**config.mk**
```make
export PLATFORM = ihp-sg13g2
export DESIGN_NAME = fifo_rd_stream
export DESIGN_NICKNAME = d
export VERILOG_FILES = /design/src/rtl/fifo_rd_stream.sv
export SDC_FILE = /design/constraint.sdc
export NUM_CORES = 1
export LEC_CHECK = 0
export BUFFER_PORTS_ARGS = -buffer_cell sg13g2_buf_4
export CAP_MARGIN = 20
export CELL_PAD_IN_SITES_DETAIL_PLACEMENT = 1
export CELL_PAD_IN_SITES_GLOBAL_PLACEMENT = 2
export CORE_ASPECT_RATIO = 0.9
export CORE_MARGIN = 24
export CORE_UTILIZATION = 38
export CTS_CLUSTER_SIZE = 8
export DETAILED_ROUTE_END_ITERATION = 7
export GPL_TIMING_DRIVEN = 0
export PLACE_DENSITY_LB_ADDON = 0.1
export SYNTH_ARGS = -nofsm -noshare
export SYNTH_HDL_FRONTEND = slang
export SYNTH_SLANG_ARGS = --single-unit
export TNS_END_PERCENT = 100
```
**constraint.sdc**
```tcl
create_clock -name rclk -period 1.3 [get_ports rclk]
set_clock_uncertainty 0.05 [all_clocks]
set_input_delay 0.325 -clock rclk [delete_from_list [all_inputs] [get_ports rclk]]
set_output_delay 0.325 -clock rclk [all_outputs]
set_load 0.03 [all_outputs]
```
**src/rtl/fifo_rd_stream.sv**
```systemverilog
// Read-side consumer for the dual-clock FIFO: pops into a small prefetch
// ring and re-presents words as a registered valid/ready stream.
module fifo_rd_stream #(
    parameter  int DATASIZE = 8,
    parameter  int PDEPTH   = 2,
    parameter  int CNTW     = 16,
    localparam int OW       = $clog2(PDEPTH + 1),
    localparam int IW       = $clog2(PDEPTH)
) (
    input  logic                rclk,
    input  logic                rrst,
    input  logic [DATASIZE-1:0] rdata,
    input  logic                rempty,
    output logic                rinc,
    output logic                out_valid,
    input  logic                out_ready,
    output logic [DATASIZE-1:0] out_data,
    input  logic                flush,
    output logic [OW-1:0]       occupancy,
    output logic [CNTW-1:0]     rd_count
);

    logic [DATASIZE-1:0] r_mem [PDEPTH];
    logic [IW-1:0]       r_head;
    logic [IW-1:0]       r_tail;
    logic [OW-1:0]       r_occ;
    logic                r_valid;
    logic [CNTW-1:0]     r_cnt;

    logic                w_push;
    logic                w_pop;
    logic [OW-1:0]       w_occ_nxt;

    function automatic logic [IW-1:0] f_next(input logic [IW-1:0] idx);
        return (idx == IW'(PDEPTH - 1)) ? '0 : idx + IW'(1);
    endfunction

    // Refill decision looks only at local occupancy, never at out_ready.
    always_comb begin
        rinc = ~rrst & ~flush & ~rempty & (r_occ < OW'(PDEPTH));
    end

    assign w_push = rinc;
    assign w_pop  = r_valid & out_ready;

    always_comb begin
        w_occ_nxt = r_occ;
        if (w_push && !w_pop) begin
            w_occ_nxt = r_occ + OW'(1);
        end else if (w_pop && !w_push) begin
            w_occ_nxt = r_occ - OW'(1);
        end
    end

    always_ff @(posedge rclk or posedge rrst) begin
        if (rrst) begin
            for (int i = 0; i < PDEPTH; i++) begin
                r_mem[i] <= '0;
            end
            r_head  <= '0;
            r_tail  <= '0;
            r_occ   <= '0;
            r_valid <= 1'b0;
            r_cnt   <= '0;
        end else begin
            if (w_pop) begin
                r_cnt <= r_cnt + CNTW'(1);
            end
            if (w_push) begin
                r_mem[r_tail] <= rdata;
            end
            if (flush) begin
                r_head  <= '0;
                r_tail  <= '0;
                r_occ   <= '0;
                r_valid <= 1'b0;
            end else begin
                if (w_push) begin
                    r_tail <= f_next(r_tail);
                end
                if (w_pop) begin
                    r_head <= f_next(r_head);
                end
                r_occ   <= w_occ_nxt;
                r_valid <= (w_occ_nxt != '0);
            end
        end
    end

    assign out_valid = r_valid;
    assign out_data  = r_mem[r_head];
    assign occupancy = r_occ;
    assign rd_count  = r_cnt;

endmodule

```
**ihp-sg13g2_excerpts/config.mk**
```make
# Some lines of ihp-sg13g2/config.mk
# A value set with ?= is a default, which the design's own settings replace.
export DONT_USE_CELLS += \
sg13g2_lgcp_1 \
sg13g2_sighold \
sg13g2_slgcp_1 \
sg13g2_dfrbp_2
export IO_PLACER_V ?= Metal2
export IO_PLACER_H ?= Metal3
export MIN_ROUTING_LAYER    ?= Metal2
export MAX_ROUTING_LAYER    ?= Metal5
```
**ihp-sg13g2_excerpts/tech.lef**
```lef
# Some lines of ihp-sg13g2/lef/sg13g2_tech.lef
LAYER Metal1
  TYPE ROUTING ;
  DIRECTION HORIZONTAL ;
  PITCH 0.42 ;
  WIDTH 0.16 ;
END Metal1
LAYER Metal2
  TYPE ROUTING ;
  DIRECTION VERTICAL ;
  PITCH 0.48 ;
  WIDTH 0.20 ;
END Metal2
LAYER Metal3
  TYPE ROUTING ;
  DIRECTION HORIZONTAL ;
  PITCH 0.42 ;
  WIDTH 0.20 ;
END Metal3
LAYER Metal4
  TYPE ROUTING ;
  DIRECTION VERTICAL ;
  PITCH 0.48 ;
  WIDTH 0.20 ;
END Metal4
LAYER Metal5
  TYPE ROUTING ;
  DIRECTION HORIZONTAL ;
  PITCH 0.42 ;
  WIDTH 0.20 ;
END Metal5
# Some lines of ihp-sg13g2/lef/sg13g2_stdcell.lef
SITE CoreSite
  CLASS CORE ;
  SIZE 0.48 BY 3.78 ;
END CoreSite
```
**ihp-sg13g2_excerpts/setRC.tcl**
```tcl
# Some lines of ihp-sg13g2/setRC.tcl
# Resistance in kohm and capacitance in pF, per um of wire. Final timing uses extracted values instead.
set_layer_rc -layer Metal2 -resistance 2.53519E-03 -capacitance 1.69121E-04
set_layer_rc -layer Metal3 -resistance 1.54329E-03 -capacitance 1.82832E-04
set_layer_rc -layer Metal4 -resistance 6.31424E-04 -capacitance 1.66454E-04
set_layer_rc -layer Metal5 -resistance 6.84051E-04 -capacitance 8.57431E-05
set_wire_rc -signal -resistance 2.07259E-03 -capacitance 1.73072E-04
set_wire_rc -clock -resistance 2.48603E-03 -capacitance 1.44812E-04
```
**ihp-sg13g2_excerpts/cells.lib**
```liberty
/* Parts of the Liberty data used for synthesis and timing (excerpt, values as in the source).
   Cells: for some kinds of gate, the type with the most total area after synthesis of run 1. Some
   cells of the worst setup path after synthesis of run 1 are included. Delay tables are given for
   some arcs of that path, cut to the rows and columns near its slews and loads. Where several
   tables fit an arc's edges, the slowest sets its delay; tables that set no delay on this path are
   left out. The other tables are samples, cut to their first index points. Other cells, attributes
   and tables are omitted. */
/* ihp-sg13g2/lib/sg13g2_stdcell_typ_1p20V_25C.lib */
library (sg13g2_stdcell_typ_1p20V_25C) {
  delay_model : table_lookup;
  capacitive_load_unit (1,pf);
  leakage_power_unit : "1pW";
  time_unit : "1ns";
  voltage_unit : "1V";
  nom_temperature : 25;
  nom_voltage : 1.2;
  operating_conditions (sg13g2_stdcell_typ_1p20V_25C) {
    process : 1;
    temperature : 25;
    voltage : 1.2;
  }
  power_lut_template (POWER_7x7ds1) {
    variable_1 : input_transition_time;
    variable_2 : total_output_net_capacitance;
  }
  lu_table_template (TIMING_DELAY_7x7ds1) {
    variable_1 : input_net_transition;
    variable_2 : total_output_net_capacitance;
  }
  power_lut_template (passive_POWER_7x1ds1) {
    variable_1 : input_transition_time;
  }
  cell (sg13g2_and2_1) {
    area : 9.072;
    pin (X) {
      direction : "output";
      function : "(A*B)";
      timing () {
        related_pin : "B";
        timing_sense : positive_unate;
        timing_type : combinational;
        cell_rise (TIMING_DELAY_7x7ds1) {
          index_1 ("0.174, 0.3294, 0.6408");
          index_2 ("0.001, 0.0234");
          values ( \
            "0.12286, 0.19369", \
            "0.153264, 0.226618", \
            "0.194895, 0.275986" \
          );
        }
      }
    }
    pin (A) {
      direction : "input";
      capacitance : 0.00254256;
    }
    pin (B) {
      direction : "input";
      capacitance : 0.00253612;
    }
  }
  cell (sg13g2_buf_4) {
    area : 14.5152;
    pin (X) {
      direction : "output";
      function : "A";
      timing () {
        related_pin : "A";
        timing_sense : positive_unate;
        timing_type : combinational;
        cell_rise (TIMING_DELAY_7x7ds1) {
          index_1 ("0.0186, 0.0966, 0.174");
          index_2 ("0.001, 0.0936");
          values ( \
            "0.0708627, 0.146472", \
            "0.112562, 0.189354", \
            "0.142069, 0.221334" \
          );
        }
      }
    }
    pin (A) {
      direction : "input";
      capacitance : 0.00370215;
    }
  }
  cell (sg13g2_dfrbpq_1) {
    area : 48.9888;
    cell_leakage_power : 510.516;
    pin (Q) {
      direction : "output";
      function : "IQ";
    }
    pin (CLK) {
      direction : "input";
      capacitance : 0.00276968;
      internal_power () {
        rise_power (passive_POWER_7x1ds1) {
          index_1 ("0.0186, 0.0966, 0.174");
          values ( \
            "0.0110468, 0.0106605, 0.0106869" \
          );
        }
      }
    }
    pin (D) {
      direction : "input";
      capacitance : 0.00141962;
    }
    pin (RESET_B) {
      direction : "input";
      capacitance : 0.00508666;
    }
    ff (IQ,IQN) {
      clear : "RESET_B'";
      clocked_on : "CLK";
      next_state : "D";
    }
  }
  cell (sg13g2_mux2_1) {
    area : 18.144;
    cell_leakage_power : 246.339;
    pin (X) {
      direction : "output";
      function : "(!S*A0)+(S*A1)";
      timing () {
        related_pin : "S";
        timing_sense : negative_unate;
        timing_type : combinational;
        when : "(A0 * !A1)";
        cell_fall (TIMING_DELAY_7x7ds1) {
          index_1 ("0.0186, 0.0966");
          index_2 ("0.001, 0.0234");
          values ( \
            "0.138607, 0.204684", \
            "0.171992, 0.237997" \
          );
        }
      }
      internal_power () {
        related_pin : "S";
        rise_power (POWER_7x7ds1) {
          index_1 ("0.0186, 0.0966, 0.174");
          index_2 ("0.001, 0.0234");
          values ( \
            "0.00907677, 0.00945737", \
            "0.00898543, 0.00934673", \
            "0.00895423, 0.00924473" \
          );
        }
      }
    }
    pin (A0) {
      direction : "input";
      capacitance : 0.00278055;
    }
    pin (A1) {
      direction : "input";
      capacitance : 0.00288461;
    }
    pin (S) {
      direction : "input";
      capacitance : 0.00505031;
    }
  }
  cell (sg13g2_nand4_1) {
    area : 10.8864;
    cell_leakage_power : 91.5718;
    pin (Y) {
      direction : "output";
      function : "!(A*B*C*D)";
    }
    pin (A) {
      direction : "input";
      capacitance : 0.00287103;
    }
    pin (B) {
      direction : "input";
      capacitance : 0.00301034;
    }
    pin (C) {
      direction : "input";
      capacitance : 0.00302907;
    }
    pin (D) {
      direction : "input";
      capacitance : 0.00299934;
    }
  }
  cell (sg13g2_nor4_2) {
    area : 21.7728;
    pin (Y) {
      direction : "output";
      function : "!(A+B+C+D)";
      timing () {
        related_pin : "A";
        timing_sense : negative_unate;
        timing_type : combinational;
        cell_rise (TIMING_DELAY_7x7ds1) {
          index_1 ("0.0186, 0.0966");
          index_2 ("0.0468, 0.078");
          values ( \
            "0.386114, 0.570494", \
            "0.41212, 0.597162" \
          );
        }
      }
    }
    pin (A) {
      direction : "input";
      capacitance : 0.00575888;
    }
    pin (B) {
      direction : "input";
      capacitance : 0.00571716;
    }
    pin (C) {
      direction : "input";
      capacitance : 0.00567206;
    }
    pin (D) {
      direction : "input";
      capacitance : 0.00553397;
    }
  }
  cell (sg13g2_xnor2_1) {
    area : 14.5152;
    cell_leakage_power : 194.767;
    pin (Y) {
      direction : "output";
      function : "!(A^B)";
    }
    pin (A) {
      direction : "input";
      capacitance : 0.00562179;
    }
    pin (B) {
      direction : "input";
      capacitance : 0.00508831;
    }
  }
}
```
# == Cells and area after synthesis of run 1, for the excerpt's cell types ==
# synth_cell_usage
cell,n,area_um2
dfrbpq_1,37,1812.6
mux2_1,24,435.5
xnor2_1,13,188.7
nand4_1,5,54.4
nor4_2,1,21.8
and2_1,2,18.1
buf_4,1,14.5
types not in the excerpt (14),40,397.4
all cells,123,2943.0

# == Slew, load and delay along the worst setup path after synthesis of run 1 ==
# Ideal clock, no wire load.
# synth_path_start
path_kind,input to register
input_arrival_ns,0.3250
# synth_path_arcs
cell,arc,edge_in_out,input_transition_ns,load_cap_pF,cell_delay_ns,t_out_ns
nor4_2,A->Y,fall->rise,0.0000,0.0553,0.4303,0.7553
and2_1,B->X,rise->rise,0.5132,0.0039,0.1878,0.9430
buf_4,A->X,rise->rise,0.0428,0.0432,0.1184,1.0615
mux2_1,S->X,rise->fall,0.0599,0.0014,0.1575,1.2190
# synth_path_end
t_arrival_ns,1.2190
required_ns,1.1284
setup_slack_ns,-0.0906

==> flow_summary.toml, run 1 <==
[status]
status = "complete, no violations"

[clock_network]
htree_num_levels = 3
clk_latency_ns = 0.21
clockRootBuffer = "buf_4"
post_cts_hold_buffer_count = 0
clock_tree_from_tritoncts = "built"
clkTransAtPathRegs_ns = 0.04
cts-buffers-inserted = 9
clkSinkCount = 37
clock_path_buffers = 2

[route]
post_drt_wl_per_cell_um = 29.4
first_pass_iters = 4
routed-via-count = 1059
detail_route.iter0.violations = 62
route.detailed.vias_per_inst = 5.76
detail_route.drc_violations = 0
drt-total-wl_um = 5410
final_antenna_net_count = 0

[grt]
largest_net_degree_at_the_start_of_global_routing = 9
global_route_wire_length_before_repair_um = 8680
global_route.usage.total_pct = 4.31
grt.overflow.total = 0
antenna_violations_before_repair = 0
grt_pass1_vias = 1246

[power_and_ir_drop]
total_power_uw = 3120
power_density_nw_per_um2 = 825
vdd.ir_drop.worst_mv = 3.87
p_leak_uw = 0.234

[hold_path]
worstHoldPathCells = 2
holdCritStartpoint = "flush"
worst_hold_path_class = "primary input to flop"

[synth]
yosys.area.top_type_share_pct = 61.6
post_synth_inst_count = 123
post-synth-top-count-cell = "dfrbpq_1"
yosys.cell_types.count = 21
syn_area_um2 = 2940
synth_common_cells = "37 x dfrbpq_1, 24 x mux2_1, 13 x xnor2_1, 6 x xor2_1"
synthesis.nets = 136
ys_ff_latch = 37
ys_seq_area_share_pct = 61.6
yosys_most_used_dff = "dfrbpq_1"
synth-warning-count = 1
synthTopCellsByArea = "dfrbpq_1 62%, mux2_1 15%, xnor2_1 6.4%"
syn_area_per_cell_um2 = 23.9
synth_top_area_cell = "dfrbpq_1"

[timing]
achievable-frequency_ghz = 0.839
drv_slew = 0
report.final.setup_viol = 0
final_hold_viol_count = 0
slew_headroom_pct = 90.3
fanout_violations = 0
period_needed_ns = 1.19
final_min_period_over_clock_period_pct = 91.7
setup_repair_after_global_routing_missed_its_margin = "no"
max_slew.worst_pin.slew_ns = 0.243

[setup_path]
setup.worst_path.start_class = "flop"
worstPathMaxFanout = 7
timing.critical_path.to_type = "output pin"
depth_of_the_worst_register_to_register_path = 4
critical_path.startpoint = "occupancy[1]"
worst_ep_arrival_time_ns = 0.82
worst-endpoint-required_ns = 0.93
worst_r2r_startpoint = "occupancy[1]"
timing_worst_setup_path_type = "flop to output pin"

[layout]
post_route_cells_drive_above_1_share_pct = 31.0
syn_to_final_growth_pct = 28.4
finalInstanceArea_um2 = 3780
design.final.nets = 196
final.fill_count = 462
post_layout_nonfiller_instances = 184
layout.area.seq_um2 = 1810
multi_input_comb_area_um2 = 1090
num_antenna_cells = 0
finish.utilization_pct = 51.4

[die]
pin_count = 41
floorplan.die.width_um = 141
core-area_um2 = 7350
rows = 21
floorplan.die.height_um = 131
design.die.area_um2 = 18500
initial_utilization_pct = 40.0
count_of_inserted_tapcells = 0

[placed_design]
dpl_cell_area_um2 = 3590
dp_hpwl_um = 4260
routabilityCongestion = 0.499
numPortBuffers = 40
dp.cells = 171

[run]
timing.max_cap.violations = 0
-- layout make-up --
type                       count  area share (%)
buffer                         1           0.624
multi-input combinational     79            28.8
timing repair buffer          50            18.0
sequential                    37            48.0
clock buffer                   9            3.46
clock inverter                 3           0.432
inverter                       5           0.720
-- placed cells by master (no fill, tap or decap) --
master | synthesis | layout
inv_1 | 5 | 8
dfrbpq_1 | 37 | 37
and2_1 | 2 | 2
nand2_1 | 3 | 3
nor4_2 | 1 | 1
buf_2 | 0 | 1
a21o_1 | 1 | 1
nor2_1 | 5 | 5
a221oi_1 | 1 | 1
nand3_1 | 4 | 4
xor2_1 | 6 | 6
nor3_2 | 0 | 1
nor3_1 | 5 | 4
nor4_1 | 2 | 2
buf_1 | 1 | 7
nand2_2 | 2 | 2
and3_1 | 1 | 1
buf_8 | 0 | 2
mux2_1 | 24 | 24
buf_4 | 1 | 50
nand4_1 | 5 | 5
xnor2_1 | 13 | 13
and4_1 | 3 | 3
or2_1 | 1 | 1
-- final timing paths --
check                                    end  slack (ns)
worst max-delay path                    rinc        0.11
worst min-delay path            occupancy[1]        0.22
worst max register to register      r_mem[4]        0.12
worst min register to register  rd_count[15]        0.25
max in group asynchronous           r_mem[4]        0.30
min in group asynchronous           r_mem[8]        0.38
-- layer usage --
layer	up-vias	global-route usage (%)	part of all wire (%)	wire length [µm]
Metal5	-	0	0	0
Metal4	0	0	0.26	14
Metal3	2	6.62	42	2270
Metal2	473	11.1	58	3130
Metal1	584	-	-	-
-- registers in the layout, summed over array words and instances (netlist names) --
name / flops
r_mem: 16
rd_count: 16
occupancy: 2
out_valid: 1
r_head: 1
r_tail: 1
-- critical path, cell delays in order, from the launching register on --
cell	delay [ns]
dfrbpq_1	0.24
nor4_2	0.20
buf_4	0.17
-- logic make-up after synthesis --
kind of cell / count (synthesis) / share of synthesized area (%)
mux: 24 / 14.8
flops: 37 / 61.6
buf+inv: 7 / 1.66
compound gates: 2 / 0.925
xor+xnor: 19 / 9.37
simple gates: 34 / 11.7
-- metrics by stage --
step / TNS [ns] / setup slack [ns] / hold slack [ns]
CTS: 0 / 0.00912 / 0.213
global placement: -9.69 / -0.224 / 0.224
detailed placement: -4.22 / -0.328 / 0.232
finish: 0 / 0.108 / 0.221
global route: 0 / 0.00614 / 0.203
floorplan: -1.09 / -0.0688 / 0.249
-- timing repair --
item	4_1_cts	5_1_grt
setup buffers	1	1
resized for setup	3	2
setup endpoints to repair	17	15
pin swaps	1	1
-- where the power goes --
group	total (µW)	switching, µW	internal [µW]
Clock	514	253	260
Combinational	634	292	342
Sequential	1970	117	1850
Total	3120	662	2450
Note: power is estimated with default switching activity, not from simulation.
==> inputs of run 2 (changes only) <==
Clock period 1.3 ns to 1.15 ns, I/O delays scaled along.
==> run 2 against run 1 <==
Via count up 4.0%. Clock-buffer cell count unchanged. Critical endpoint is now out_data[0]. Sequential power is 13% higher. First-iteration DRC count down 40%. Largest cell class unchanged. Final cell count is 4.9% higher. Largest power group unchanged.
==> flow_summary.toml, run 2 (synthesized netlist as in run 1, its figures left out) <==
[clock_network]
cts-buffers-inserted = 9
clkTransAtPathRegs_ns = 0.04
clock_tree_from_tritoncts = "built"
post_cts_hold_buffer_count = 0
clock_path_buffers = 2
htree_num_levels = 3
clockRootBuffer = "buf_4"
clkSinkCount = 37
clk_latency_ns = 0.22

[power_and_ir_drop]
power_density_nw_per_um2 = 910
total_power_uw = 3540
vdd.ir_drop.worst_mv = 8.32
p_leak_uw = 0.229

[layout]
layout.area.seq_um2 = 1820
finish.utilization_pct = 52.8
final_cell_mix = "50 x buf_4, 34 x dfrbpq_1, 24 x mux2_1, 13 x xnor2_1, 12 x buf_1"
post_route_cells_drive_above_1_share_pct = 33.7
syn_to_final_growth_pct = 32.1
final.fill_count = 453
layout.cells.most_common = "buf_4"
multi_input_comb_area_um2 = 1090
num_antenna_cells = 0
post_layout_nonfiller_instances = 193
design.final.nets = 205

[timing]
report.final.setup_viol = 0
fin_hold_ws_ns = 0.174
achievable-frequency_ghz = 0.901
max_slew.worst_pin.slew_ns = 0.243
final_min_period_over_clock_period_pct = 96.5
period_needed_ns = 1.11
fanout_violations = 0
final_hold_viol_count = 0
setup_slack_ns = 0.0403
setup_repair_after_global_routing_missed_its_margin = "yes"
slew_headroom_pct = 90.3
drv_slew = 0

[die]
initial_utilization_pct = 40.0
rows = 21
floorplan.die.height_um = 131
pin_count = 41
floorplan.die.width_um = 141
core-area_um2 = 7350
count_of_inserted_tapcells = 0
design.die.area_um2 = 18500

[route]
route.detailed.vias_per_inst = 5.70
metal3_length_um = 2530
final_antenna_net_count = 0
routed-via-count = 1101
drt-total-wl_um = 5580
detail_route.drc_violations = 0
wl_metal2_um = 3040
detail_route.iter0.violations = 37
wl_metal4_um = 0
first_pass_iters = 4
post_drt_wl_per_cell_um = 28.9

[placed_design]
dp_slack_ns = -0.455
dp_hpwl_um = 4180
dp.cells = 171
routabilityCongestion = 0.522
numPortBuffers = 40

[grt]
largest_net_degree_at_the_start_of_global_routing = 9
global_route_wire_length_before_repair_um = 8540
grt.overflow.total = 0
antenna_violations_before_repair = 0
grt_pass1_vias = 1262
global_route.usage.total_pct = 4.32

[run]
timing.max_cap.violations = 0

[setup_path]
worst-endpoint-required_ns = 0.81
timing_worst_setup_path_type = "flop to output pin"
worst_ep_arrival_time_ns = 0.77
setup.worst_path.start_class = "flop"
timing.critical_path.to_type = "output pin"
worstPathMaxFanout = 8

[hold_path]
worst_hold_path_class = "primary input to flop"

[status]
status = "complete, no violations"
## run 2: cell count changes in the layout (fill, tap and decap cells not counted)
cell / delta
buf_2: +2
buf_8: +2
dfrbpq_2: +3
inv_1: -1
buf_1: +5
dfrbpq_1: -3
inv_2: +1
## run 2: timing repair
item                                    4_1_cts  5_1_grt
pin swaps                                     2        5
setup buffers                                 5        6
gates resized for setup                       7        3
endpoints found under the setup margin       26       30
## run 2: report_power, final
| part | switching [µW] | total (µW) | internal, µW |
|---|---|---|---|
| clock network | 288 | 582 | 294 |
| logic | 334 | 730 | 396 |
| registers | 129 | 2230 | 2100 |
| total | 750 | 3540 | 2790 |
## run 2: cell type report
type / instances / share of cell area, %
Buffer: 1 / 0.607
Clock buffer: 9 / 3.36
Clock inverter: 3 / 0.420
Inverter: 5 / 0.747
Multi-Input combinational cell: 79 / 28.0
Sequential cell: 37 / 46.8
Timing Repair Buffer: 59 / 20.1
## run 2: per-stage QoR
step,instance area [µm²],TNS (ns)
floorplan,2960,-3.27
global placement,3540,-4.14
detailed placement,3600,-8.00
CTS,3800,0
global route,3890,-0.107
finish,3890,0
## run 2: final timing paths
check                        startpoint            to  slack, ns  cells past startpoint
max                              r_head   out_data[0]       0.04                      3
min                               flush  occupancy[1]       0.17                      2
max reg2reg                   out_valid   rd_count[8]       0.08                      5
min reg2reg                rd_count[15]  rd_count[15]       0.24                      1
max in group asynchronous          rrst   rd_count[0]       0.15                      5
min in group asynchronous          rrst      r_mem[8]       0.33                      3
## run 2: layer usage
metal	global-route usage, %	part of all wire, %	vias to the layer above
Metal2	9.68	55	495
Metal3	7.75	45	2
Metal4	0	0	0
Metal1	-	-	604
Metal5	0	0	-
## run 2: critical path: stages (launching register included)
cell	delay [ns]
dfrbpq_2	0.20
buf_8	0.09
mux2_1	0.16
buf_4	0.10
==> inputs of run 3 (changes only) <==
Settings changed: ABC_AREA from default to 1, CORE_UTILIZATION 38 to 35.
==> run 3 against run 2 <==
The flow now finishes with violations (negative setup slack). Via count up 19%. Clock power up 11%. Clock-buffer cell count up 4. Area after synthesis up 1.5%. Combinational power up 30%. Critical path depth up 6. Fmax down 11%. Worst setup slack worse by 0.14 ns. Final cell count up 30%. Power up 8.7%. Critical path type is now flop to flop. Largest cell class unchanged.
==> flow_summary.toml, run 3 <==
[status]
status = "complete, but fails checks"
violations_in_the_final_reports = "negative setup slack"

[placed_design]
dp_hpwl_um = 4910
dp_slack_ns = -0.346
numPortBuffers = 40
routabilityCongestion = 0.491
dpl_cell_area_um2 = 3670
dp.cells = 213

[layout]
layout.cells.most_common = "buf_4"
syn_to_final_growth_pct = 37.6
num_antenna_cells = 0
post_route_cells_drive_above_1_share_pct = 32.7
finish.utilization_pct = 51.0
finalInstanceArea_um2 = 4110
final_cell_mix = "52 x buf_4, 30 x dfrbpq_1, 29 x buf_1, 24 x inv_1, 21 x nand2_1"
post_layout_nonfiller_instances = 251
final.fill_count = 535
design.final.nets = 259

[setup_path]
reg2reg_to = "rd_count[12]"
worst_r2r_startpoint = "rd_count[3]"
worst-endpoint-required_ns = 1.20
timing.critical_path.to_type = "flop"
timing_worst_setup_path_type = "flop to flop"
depth_of_the_worst_register_to_register_path = 9
setup.worst_path.start_class = "flop"
worst_ep_arrival_time_ns = 1.30
timing.reg2reg.setup_slack_ns = -0.1
worstPathMaxFanout = 3

[clock_network]
clk_latency_ns = 0.22
clock_path_buffers = 2
clkTransAtPathRegs_ns = 0.04
clock_tree_from_tritoncts = "built"
htree_num_levels = 3
post_cts_hold_buffer_count = 0
cts-buffers-inserted = 9
clockRootBuffer = "buf_4"
clkSinkCount = 37

[grt]
largest_net_degree_at_the_start_of_global_routing = 9
global_route_wire_length_before_repair_um = 10300
antenna_violations_before_repair = 0
global_route.usage.total_pct = 4.75
grt.overflow.total = 0
grt_pass1_vias = 1482

[synth]
synthTopCellsByArea = "dfrbpq_1 61%, nand2_1 6.3%, o21ai_1 5.5%"
syn_area_per_cell_um2 = 18.3
synth_common_cells = "37 x dfrbpq_1, 26 x nand2_1, 24 x inv_1, 18 x o21ai_1, 11 x xnor2_1"
synth_top_area_cell = "dfrbpq_1"
synth-warning-count = 1
yosys_most_used_dff = "dfrbpq_1"
post_synth_inst_count = 163
post-synth-top-count-cell = "dfrbpq_1"
ys_seq_area_share_pct = 60.7
yosys.area.top_type_share_pct = 60.7
synthesis.nets = 176
yosys.cell_types.count = 17
syn_area_um2 = 2990
ys_ff_latch = 37

[die]
floorplan.die.width_um = 145
core-area_um2 = 8060
rows = 22
initial_utilization_pct = 37.1
count_of_inserted_tapcells = 0
floorplan.die.height_um = 136
design.die.area_um2 = 19700
pin_count = 41

[timing]
final_hold_viol_count = 0
drv_slew = 0
period_needed_ns = 1.25
fanout_violations = 0
final_min_period_over_clock_period_pct = 109
max_slew.worst_pin.slew_ns = 0.233
setup_slack_ns = -0.0985
setup_repair_after_global_routing_missed_its_margin = "yes"
report.final.setup_viol = 5
achievable-frequency_ghz = 0.801
slew_headroom_pct = 90.7

[hold_path]
worstHoldPathCells = 2
holdCritStartpoint = "flush"
worst_hold_path_class = "primary input to flop"
hold-path-endpoint = "occupancy[1]"

[route]
detail_route.drc_violations = 0
final_antenna_net_count = 0
route.detailed.vias_per_inst = 5.23
drt-total-wl_um = 6590
post_drt_wl_per_cell_um = 26.2
detail_route.iter0.violations = 51
routed-via-count = 1312
first_pass_iters = 4

[power_and_ir_drop]
power_density_nw_per_um2 = 935
total_power_uw = 3850
vdd.ir_drop.worst_mv = 13.8
p_leak_uw = 0.253

[run]
timing.max_cap.violations = 0
==> run 3: changes by cell type after synthesis, sizes merged, moves of 5 or more <==
cell	change
nand2	+21
mux2	-16
a21oi	+5
inv	+19
o21ai	+18
==> run 3: how the worst max path moves through the flow <==
stage                start      endpoint  depth (start not counted)
2_1_floorplan  rd_count[3]  rd_count[13]                          7
3_3_place_gp   rd_count[0]  rd_count[15]                          6
3_5_place_dp        rempty     r_mem[11]                          9
4_1_cts        rd_count[4]  rd_count[15]                          7
5_1_grt        rd_count[3]  rd_count[13]                          9
6_report       rd_count[3]  rd_count[12]                          9
==> run 3: cells by family after synthesis <==
kind of cell / after synthesis / synth area share, %
simple gates: 51 / 14.1
flops: 37 / 60.7
buf+inv: 29 / 6.13
compound gates: 23 / 6.98
xor+xnor: 15 / 7.29
mux: 8 / 4.86
==> run 3: timing repair <==
item / 4_1_cts / 5_1_grt
cloned: 0 / 0
resized for setup: 11 / 14
endpoints found under the hold margin: 0 / 0
pin swaps: 8 / 12
setup endpoints to repair: 30 / 32
setup buffers: 16 / 13
==> run 3: power breakdown <==
group          switching [µW]  internal [µW]  total [µW]
clock network             311            334         644
registers                 110           2140        2250
logic                     507            442         949
==> run 3: metrics by stage <==
stage	TNS (ns)	hold WS, ns
3_5_place_dp	-6.48	0.232
2_1_floorplan	-0.263	0.217
5_1_grt	-1.17	0.129
4_1_cts	-0.902	0.142
6_report	-0.350	0.150
3_3_place_gp	-3.25	0.226
==> run 3: routing by layer <==
layer   global-route usage (%)  wire (µm)  vias up
Metal3                    6.98       2760        3
Metal2                    12.8       3800      582
Metal4                       0         23        0
Metal5                       0          0        -
Metal1                       -          -      727
==> run 3: cell type report <==
class	instances	area, µm²	share of cell area (%)
clock buffers	13	160	3.88
repair buffers	73	875	21.3
inverters	24	136	3.31
flip-flops and latches	37	1830	44.4
multi-input cells	97	1030	25.1
clock inverters	3	16.3	0.397
plain buffers	4	70.8	1.72
==> run 3: worst max-delay path, stage by stage, from the launching register on <==
cell and delay (ns):
dfrbpq_2 0.19, nand3_1 0.11, nor3_2 0.10, nand4_1 0.11, buf_4 0.11, nor3_2 0.12
buf_2 0.12, nand2_2 0.06, buf_1 0.08, xnor2_1 0.08
